[src/rtl/oled_cmd_pkg.sv]
// Shared constants, state encoding and descriptor bundle
// for the OLED command frame parser.
package oled_cmd_pkg;

    localparam int MAX_PAYLOAD = 31;
    localparam int X_MAX       = 127;
    localparam int Y_MAX       = 7;

    localparam logic [7:0] START_BYTE = 8'h00;
    localparam logic [7:0] END_BYTE   = 8'hFF;

    localparam logic [1:0] OP_NONE  = 2'd0;
    localparam logic [1:0] OP_INIT  = 2'd1;
    localparam logic [1:0] OP_CLEAR = 2'd2;
    localparam logic [1:0] OP_TEXT  = 2'd3;

    localparam logic [2:0] ERR_NONE     = 3'd0;
    localparam logic [2:0] ERR_TAG      = 3'd1;
    localparam logic [2:0] ERR_FONT     = 3'd2;
    localparam logic [2:0] ERR_OVERFLOW = 3'd3;
    localparam logic [2:0] ERR_FIELD    = 3'd4;
    localparam logic [2:0] ERR_RANGE    = 3'd5;
    localparam logic [2:0] ERR_EMPTY    = 3'd6;

    localparam int OFS_TAG  = 0;
    localparam int OFS_FONT = 3;
    localparam int OFS_X2   = 4;
    localparam int OFS_X1   = 5;
    localparam int OFS_X0   = 6;
    localparam int OFS_Y    = 7;
    localparam int OFS_CHAR = 8;

    localparam logic [7:0] A_0     = 8'h30;
    localparam logic [7:0] A_2     = 8'h32;
    localparam logic [7:0] A_3     = 8'h33;
    localparam logic [7:0] A_9     = 8'h39;
    localparam logic [7:0] A_A     = 8'h41;
    localparam logic [7:0] A_C     = 8'h43;
    localparam logic [7:0] A_E     = 8'h45;
    localparam logic [7:0] A_G     = 8'h47;
    localparam logic [7:0] A_I     = 8'h49;
    localparam logic [7:0] A_M     = 8'h4D;
    localparam logic [7:0] A_N     = 8'h4E;
    localparam logic [7:0] A_R     = 8'h52;
    localparam logic [7:0] A_SPACE = 8'h20;

    localparam logic [7:0] SIZE_ENG2 = 8'd33;
    localparam logic [7:0] SIZE_ENG3 = 8'd73;
    localparam logic [7:0] SIZE_MAR3 = 8'd70;

    typedef enum logic [2:0] {
        ST_HUNT,
        ST_COLLECT,
        ST_DECODE,
        ST_ISSUE,
        ST_PRESENT
    } state_t;

    typedef struct packed {
        logic [1:0] op;
        logic       lang;
        logic [1:0] font;
        logic [7:0] char_size;
        logic [6:0] x;
        logic [2:0] y;
        logic [4:0] len;
    } cmd_desc_t;

    function automatic logic is_digit(input logic [7:0] b);
        return (b >= A_0) && (b <= A_9);
    endfunction

endpackage

[src/rtl/cmd_field_decode.sv]
// Combinational decode of the first eight payload bytes
// into a command descriptor or an error code.
module cmd_field_decode
    import oled_cmd_pkg::*;
(
    input  logic [7:0][7:0] hdr,
    input  logic [4:0]      count,
    output cmd_desc_t       desc,
    output logic            err,
    output logic [2:0]      err_code
);

    logic       is_eng;
    logic       is_mar;
    logic       font_ok;
    logic [1:0] font_code;
    logic [7:0] size_sel;
    logic [3:0] d2, d1, d0, dy;
    logic       x_digits;
    logic       y_ok;
    logic [9:0] x_full;

    always_comb begin
        is_eng = (count >= 5'd3) && (hdr[0] == A_E)
              && (hdr[1] == A_N) && (hdr[2] == A_G);
        is_mar = (count >= 5'd3) && (hdr[0] == A_M)
              && (hdr[1] == A_A) && (hdr[2] == A_R);

        font_ok   = 1'b0;
        font_code = 2'd0;
        size_sel  = 8'd0;
        if (is_eng && hdr[OFS_FONT] == A_2) begin
            font_ok   = 1'b1;
            font_code = 2'd2;
            size_sel  = SIZE_ENG2;
        end else if (is_eng && hdr[OFS_FONT] == A_3) begin
            font_ok   = 1'b1;
            font_code = 2'd3;
            size_sel  = SIZE_ENG3;
        end else if (is_mar && hdr[OFS_FONT] == A_3) begin
            font_ok   = 1'b1;
            font_code = 2'd3;
            size_sel  = SIZE_MAR3;
        end

        d2 = 4'(hdr[OFS_X2] - A_0);
        d1 = 4'(hdr[OFS_X1] - A_0);
        d0 = 4'(hdr[OFS_X0] - A_0);
        dy = 4'(hdr[OFS_Y] - A_0);
        x_digits = is_digit(hdr[OFS_X2]) && is_digit(hdr[OFS_X1])
                && is_digit(hdr[OFS_X0]);
        y_ok   = is_digit(hdr[OFS_Y]) && (dy <= 4'(Y_MAX));
        x_full = 10'(d2) * 10'd100 + 10'(d1) * 10'd10 + 10'(d0);
    end

    always_comb begin
        desc     = '0;
        err      = 1'b0;
        err_code = ERR_NONE;
        if (count == 5'd0) begin
            err      = 1'b1;
            err_code = ERR_EMPTY;
        end else begin
            unique case (1'b1)
                (hdr[OFS_TAG] == A_C): desc.op = OP_CLEAR;
                (hdr[OFS_TAG] == A_I): desc.op = OP_INIT;
                (is_eng || is_mar): begin
                    // header bytes are only meaningful once a character exists
                    if (count <= 5'(OFS_CHAR)) begin
                        err      = 1'b1;
                        err_code = ERR_FIELD;
                    end else if (!font_ok) begin
                        err      = 1'b1;
                        err_code = ERR_FONT;
                    end else if (!x_digits || !y_ok) begin
                        err      = 1'b1;
                        err_code = ERR_FIELD;
                    end else if (x_full > 10'(X_MAX)) begin
                        err      = 1'b1;
                        err_code = ERR_RANGE;
                    end else begin
                        desc.op        = OP_TEXT;
                        desc.lang      = is_mar;
                        desc.font      = font_code;
                        desc.char_size = size_sel;
                        desc.x         = x_full[6:0];
                        desc.y         = dy[2:0];
                        desc.len       = count - 5'(OFS_CHAR);
                    end
                end
                default: begin
                    err      = 1'b1;
                    err_code = ERR_TAG;
                end
            endcase
        end
    end

endmodule

[src/rtl/oled_cmd_frame_parser.sv]
// Frame collector, decode sequencing and command handshake
// in front of the OLED controller.
module oled_cmd_frame_parser
    import oled_cmd_pkg::*;
(
    input  logic       reset,
    input  logic       controller_clock,
    input  logic [7:0] in_byte,
    input  logic       in_valid,
    output logic       in_ready,
    output logic       cmd_valid,
    input  logic       cmd_ready,
    output logic [1:0] cmd_op,
    output logic       cmd_lang,
    output logic [1:0] cmd_font,
    output logic [7:0] cmd_char_size,
    output logic [6:0] cmd_x,
    output logic [2:0] cmd_y,
    output logic [4:0] cmd_len,
    input  logic [4:0] char_rd_idx,
    output logic [7:0] char_rd_data,
    output logic       err_pulse,
    output logic [2:0] err_code
);

    state_t          state, state_nx;
    logic [7:0]      buf_mem [MAX_PAYLOAD];
    logic [4:0]      wr_idx;
    logic [7:0][7:0] hdr;
    cmd_desc_t       desc, dec_desc;
    logic            dec_err, err_q;
    logic [2:0]      dec_code, code_q;
    logic            xfer, is_start, is_end, full;
    logic [5:0]      rd_addr;

    assign xfer     = in_valid && in_ready;
    assign is_start = (in_byte == START_BYTE);
    assign is_end   = (in_byte == END_BYTE);
    assign full     = (wr_idx == 5'(MAX_PAYLOAD));

    always_comb begin
        for (int i = 0; i < 8; i++) hdr[i] = buf_mem[i];
    end

    cmd_field_decode u_dec (
        .hdr      (hdr),
        .count    (wr_idx),
        .desc     (dec_desc),
        .err      (dec_err),
        .err_code (dec_code)
    );

    always_ff @(posedge controller_clock or posedge reset) begin
        if (reset) state <= ST_HUNT;
        else       state <= state_nx;
    end

    always_comb begin
        state_nx  = state;
        in_ready  = 1'b0;
        cmd_valid = 1'b0;
        unique case (state)
            ST_HUNT: begin
                in_ready = 1'b1;
                if (xfer && is_start) state_nx = ST_COLLECT;
            end
            ST_COLLECT: begin
                in_ready = 1'b1;
                if (xfer && !is_start) begin
                    if (is_end)    state_nx = ST_DECODE;
                    else if (full) state_nx = ST_HUNT;
                end
            end
            ST_DECODE: state_nx = ST_ISSUE;
            ST_ISSUE:  state_nx = err_q ? ST_HUNT : ST_PRESENT;
            ST_PRESENT: begin
                cmd_valid = 1'b1;
                if (cmd_ready) state_nx = ST_HUNT;
            end
            default: state_nx = ST_HUNT;
        endcase
    end

    always_ff @(posedge controller_clock) begin
        if (xfer && state == ST_COLLECT && !is_start && !is_end && !full)
            buf_mem[wr_idx] <= in_byte;
    end

    always_ff @(posedge controller_clock or posedge reset) begin
        if (reset) begin
            wr_idx    <= '0;
            desc      <= '0;
            err_q     <= 1'b0;
            code_q    <= ERR_NONE;
            err_pulse <= 1'b0;
            err_code  <= ERR_NONE;
        end else begin
            err_pulse <= 1'b0;
            if (xfer && is_start) begin
                wr_idx <= '0;
            end else if (xfer && state == ST_COLLECT && !is_end) begin
                if (full) begin
                    err_pulse <= 1'b1;
                    err_code  <= ERR_OVERFLOW;
                end else begin
                    wr_idx <= wr_idx + 5'd1;
                end
            end
            if (state == ST_DECODE) begin
                err_q  <= dec_err;
                code_q <= dec_code;
                if (!dec_err) desc <= dec_desc;
            end
            if (state == ST_ISSUE && err_q) begin
                err_pulse <= 1'b1;
                err_code  <= code_q;
            end
        end
    end

    assign cmd_op        = desc.op;
    assign cmd_lang      = desc.lang;
    assign cmd_font      = desc.font;
    assign cmd_char_size = desc.char_size;
    assign cmd_x         = desc.x;
    assign cmd_y         = desc.y;
    assign cmd_len       = desc.len;

    assign rd_addr = {1'b0, char_rd_idx} + 6'(OFS_CHAR);

    always_comb begin
        char_rd_data = A_SPACE;
        if (char_rd_idx < desc.len && rd_addr < 6'(MAX_PAYLOAD))
            char_rd_data = buf_mem[rd_addr[4:0]];
    end

endmodule

[config.mk]
export PLATFORM = ihp-sg13g2
export DESIGN_NAME = oled_cmd_frame_parser
export DESIGN_NICKNAME = d
export VERILOG_FILES = /design/src/rtl/oled_cmd_pkg.sv /design/src/rtl/cmd_field_decode.sv /design/src/rtl/oled_cmd_frame_parser.sv
export SDC_FILE = /design/constraint.sdc
export NUM_CORES = 1
export LEC_CHECK = 0
export ABC_AREA = 0
export BUFFER_PORTS_ARGS = -buffer_cell sg13g2_buf_2
export CAP_MARGIN = 20
export CORE_ASPECT_RATIO = 1.1
export CORE_MARGIN = 18
export CORE_UTILIZATION = 35
export CTS_BUF_LIST = sg13g2_buf_4
export DETAILED_ROUTE_END_ITERATION = 7
export PLACE_DENSITY = 0.65
export SYNTH_ARGS = -nofsm -noshare
export SYNTH_HDL_FRONTEND = slang
export SYNTH_SLANG_ARGS = --single-unit
[constraint.sdc]
create_clock -name controller_clock -period 2.05 [get_ports controller_clock]
set_input_delay 0.205 -clock controller_clock [delete_from_list [all_inputs] [get_ports controller_clock]]
set_output_delay 0.205 -clock controller_clock [all_outputs]
set_load 0.02 [all_outputs]
==> flow_summary.yaml <==
outcome:
  status: "completed"
synth:
  ys_seq_area_frac: 0.552
  synth_seq_cells: 287
  syn-cell-area_mm2: 0.0255
  yosysMostFrequentCell: "dfrbpq_1"
  yosysTopAreaCell: "dfrbpq_1"
  synth_area_per_cell_um2: 22.1
  netlist_instances: 1155
  netlist.area_leader.share: 0.552
  synthTopCellsByArea: "dfrbpq_1, mux2_1, mux4_1"
  synth_common_cells: "dfrbpq_1, mux2_1, buf_1"
  yosysWarnings: 2
  synth_flop_cell: "dfrbpq_1"
  yosysUniqueCellTypes: 34
clocking:
  cts_num_sinks: 287
  cts_max_level: 3
  clk_latency_ns: 0.42
  cts_root_buffer: "buf_4"
  clockBufferDepth: 3
  cts_buffers: 60
  cts_tree: "done"
  clk_pin_slew_worst_paths_ns: 0.05
final_layout:
  antenna_cells: 0
  drive_above_1_share: 0.113
  stdcell_area_mm2: 0.0293
  area_growth_pct: 14.9
  multiInputGateArea_mm2: 0.0102
  regArea_mm2: 0.0141
  fin_nets: 1568
  fillers: 4311
critical_path:
  cp_cell_sequence: "buf_1, nand2b_1, xnor2_1, buf_1, and2_1, a221oi_1, nand2b_1, and3_1, and4_1, nand4_1, buf_4, buf_8, buf_2, mux2_1"
  critPathRequiredTime_ns: 2.36
  worstSetupEndpointType: "flop"
  slowest_stage: "dfrbpq_2"
  crit_path_start_kind: "flop"
  worstSetupPathType: "reg -> reg"
  worstPathMaxFanout: 6
  r2r_cells: 14
  arrival_ns: 2.34
  slowest_delay_ns: 0.23
pwr:
  finalPower_mw: 11.3
  p_per_area_mw_per_mm2: 386
  vdd_ir_drop_max_uv: 9810
  cellLeakagePower_nw: 2790
timing:
  period_share: 0.992
  fmax_ghz: 0.492
  period_minus_slack_ns: 2.03
  rsz0062_at_grt: "true"
  relSlewSlack: 0.729
  setup_viol: 0
  finalClockSkew_ns: 0.0294
  tightest_slew_ns: 0.680
  slew_violations: 0
  drv_fanout: 0
  hold_violations: 0
  fin_tns_setup_ns: 0
grt:
  grt_antenna_before_repair: 0
  grt_pass1_vias: 9890
  grt_max_degree: 9
  grt_overflow_total: 0
  grt_pass1_wl_mm: 71.4
  grt_use_total: 0.0654
floorplan:
  io-pin-count: 59
  die_h_um: 319
  nWellTaps: 0
  row_count: 74
  start_util: 0.355
  die_w_um: 293
  dieArea_mm2: 0.0935
  core_area_mm2: 0.0718
routing:
  wl_per_cell_um: 29.7
  ant_nets: 0
  viasPerCell: 5.86
  drcViolationCount: 0
  wirelength_mm: 46.9
  routed-wl-metal3_mm: 20.6
  firstDrtPassIters: 4
  vias: 9261
  wl_metal2_mm: 25.4
  wl_metal4_um: 924
  drt_iter0_markers: 420
place:
  io_buffers: 56
  dp_hpwl_mm: 34.7
  place_congestion: 0.469
  post_dp_cell_area_mm2: 0.0279
min_path:
  hp-class: "in -> reg"
  worstHoldPathCells: 2
flow_run:
  max-cap-violations: 0
==> cell type report <==
| cell class | count | area share |
|---|---|---|
| tie | 250 | 0.0620 |
| multi-input combinational | 701 | 0.349 |
| timing repair buffer | 214 | 0.0632 |
| sequential | 287 | 0.481 |
| inverter | 37 | 0.00688 |
| clock buffer | 65 | 0.0322 |
| clock inverter | 27 | 0.00589 |
==> where the power goes <==
part	total (mW)	internal, mW	switching (mW)
clock	2.60	1.21	1.38
combinational	0.688	0.342	0.346
sequential	8.02	7.91	0.114
==> per-layer routing <==
metal | vias to the layer above | part of all wire | GRT usage
Metal1 | 4911 | - | -
Metal2 | 4236 | 0.54 | 0.160
Metal3 | 112 | 0.44 | 0.105
Metal4 | 2 | 0.020 | 0.00140
Metal5 | - | 0.00017 | 0
==> cells in the final DEF (no fill, tap or decap), types with 15 or more instances in the layout <==
cell type,n
nor3_1,15
inv_1,54
nand2_1,48
tiehi,248
xnor2_1,17
buf_2,83
nor2_1,47
a22oi_1,22
buf_1,120
nand2b_1,17
dfrbpq_1,283
and2_1,21
a21oi_1,26
nand3_1,37
mux4_1,40
mux2_1,274
buf_4,68
o21ai_1,51
==> worst paths after layout <==
path / from / slack, ns / end
min in group asynchronous: reset / 0.11 / cmd_x[5]
max in group asynchronous: reset / 1.42 / wr_idx[3]
hold / removal: in_byte[6] / 0.07 / buf_mem[10][6]
setup reg to reg: buf_mem[4][0] / 0.02 / cmd_char_size[5]
setup / recovery: buf_mem[4][0] / 0.02 / cmd_char_size[5]
hold reg to reg: err_code[1] / 0.29 / err_code[1]
==> metrics by stage <==
stage	setup WS, ns	std cells	utilization	hold WS [ns]
global placement	-0.0476	1467	0.388	0.277
detailed placement	-0.0832	1467	0.388	0.280
CTS	0.0163	1566	0.405	0.0460
floorplan	0.124	1403	-	0.264
global route	-0.123	1581	0.407	0.0228
finish	0.0163	1581	0.407	0.0666
==> state kept, by name, summed over array words and instances (netlist names), 2 cells and up <==
signal / flops
buf_mem: 248
cmd_x: 7
cmd_len: 5
wr_idx: 5
cmd_char_size: 4
cmd_y: 3
code_q: 3
err_code: 3
state: 3
cmd_op: 2
==> worst max-delay path: cells and delay by family, from the launching register on <==
family	cells	cell delay, ns
XOR/XNOR	1	0.15
AO/OA/AOI/OAI	1	0.20
AND/OR/NAND/NOR	6	0.74
multiplexers	1	0.12
flip-flops	1	0.23
buffers and inverters	5	0.50
==> cell families after synthesis <==
family                 Yosys count  synth area share
AO/OA/AOI/OAI                  111            0.0431
XOR/XNOR                        23            0.0131
buffers and inverters          165            0.0474
flip-flops                     287             0.552
multiplexers                   314             0.255
other                            2          0.000570
AND/OR/NAND/NOR                253            0.0890
==> repair_timing <==
item	4_1_cts	5_1_grt
hold endpoints to repair	1	0
hold buffers	1	0
endpoints found under the setup margin	14	30
gates resized for setup	2	16
setup buffers	6	15
pin swaps	5	19
Power figures use the tool's default switching activity.
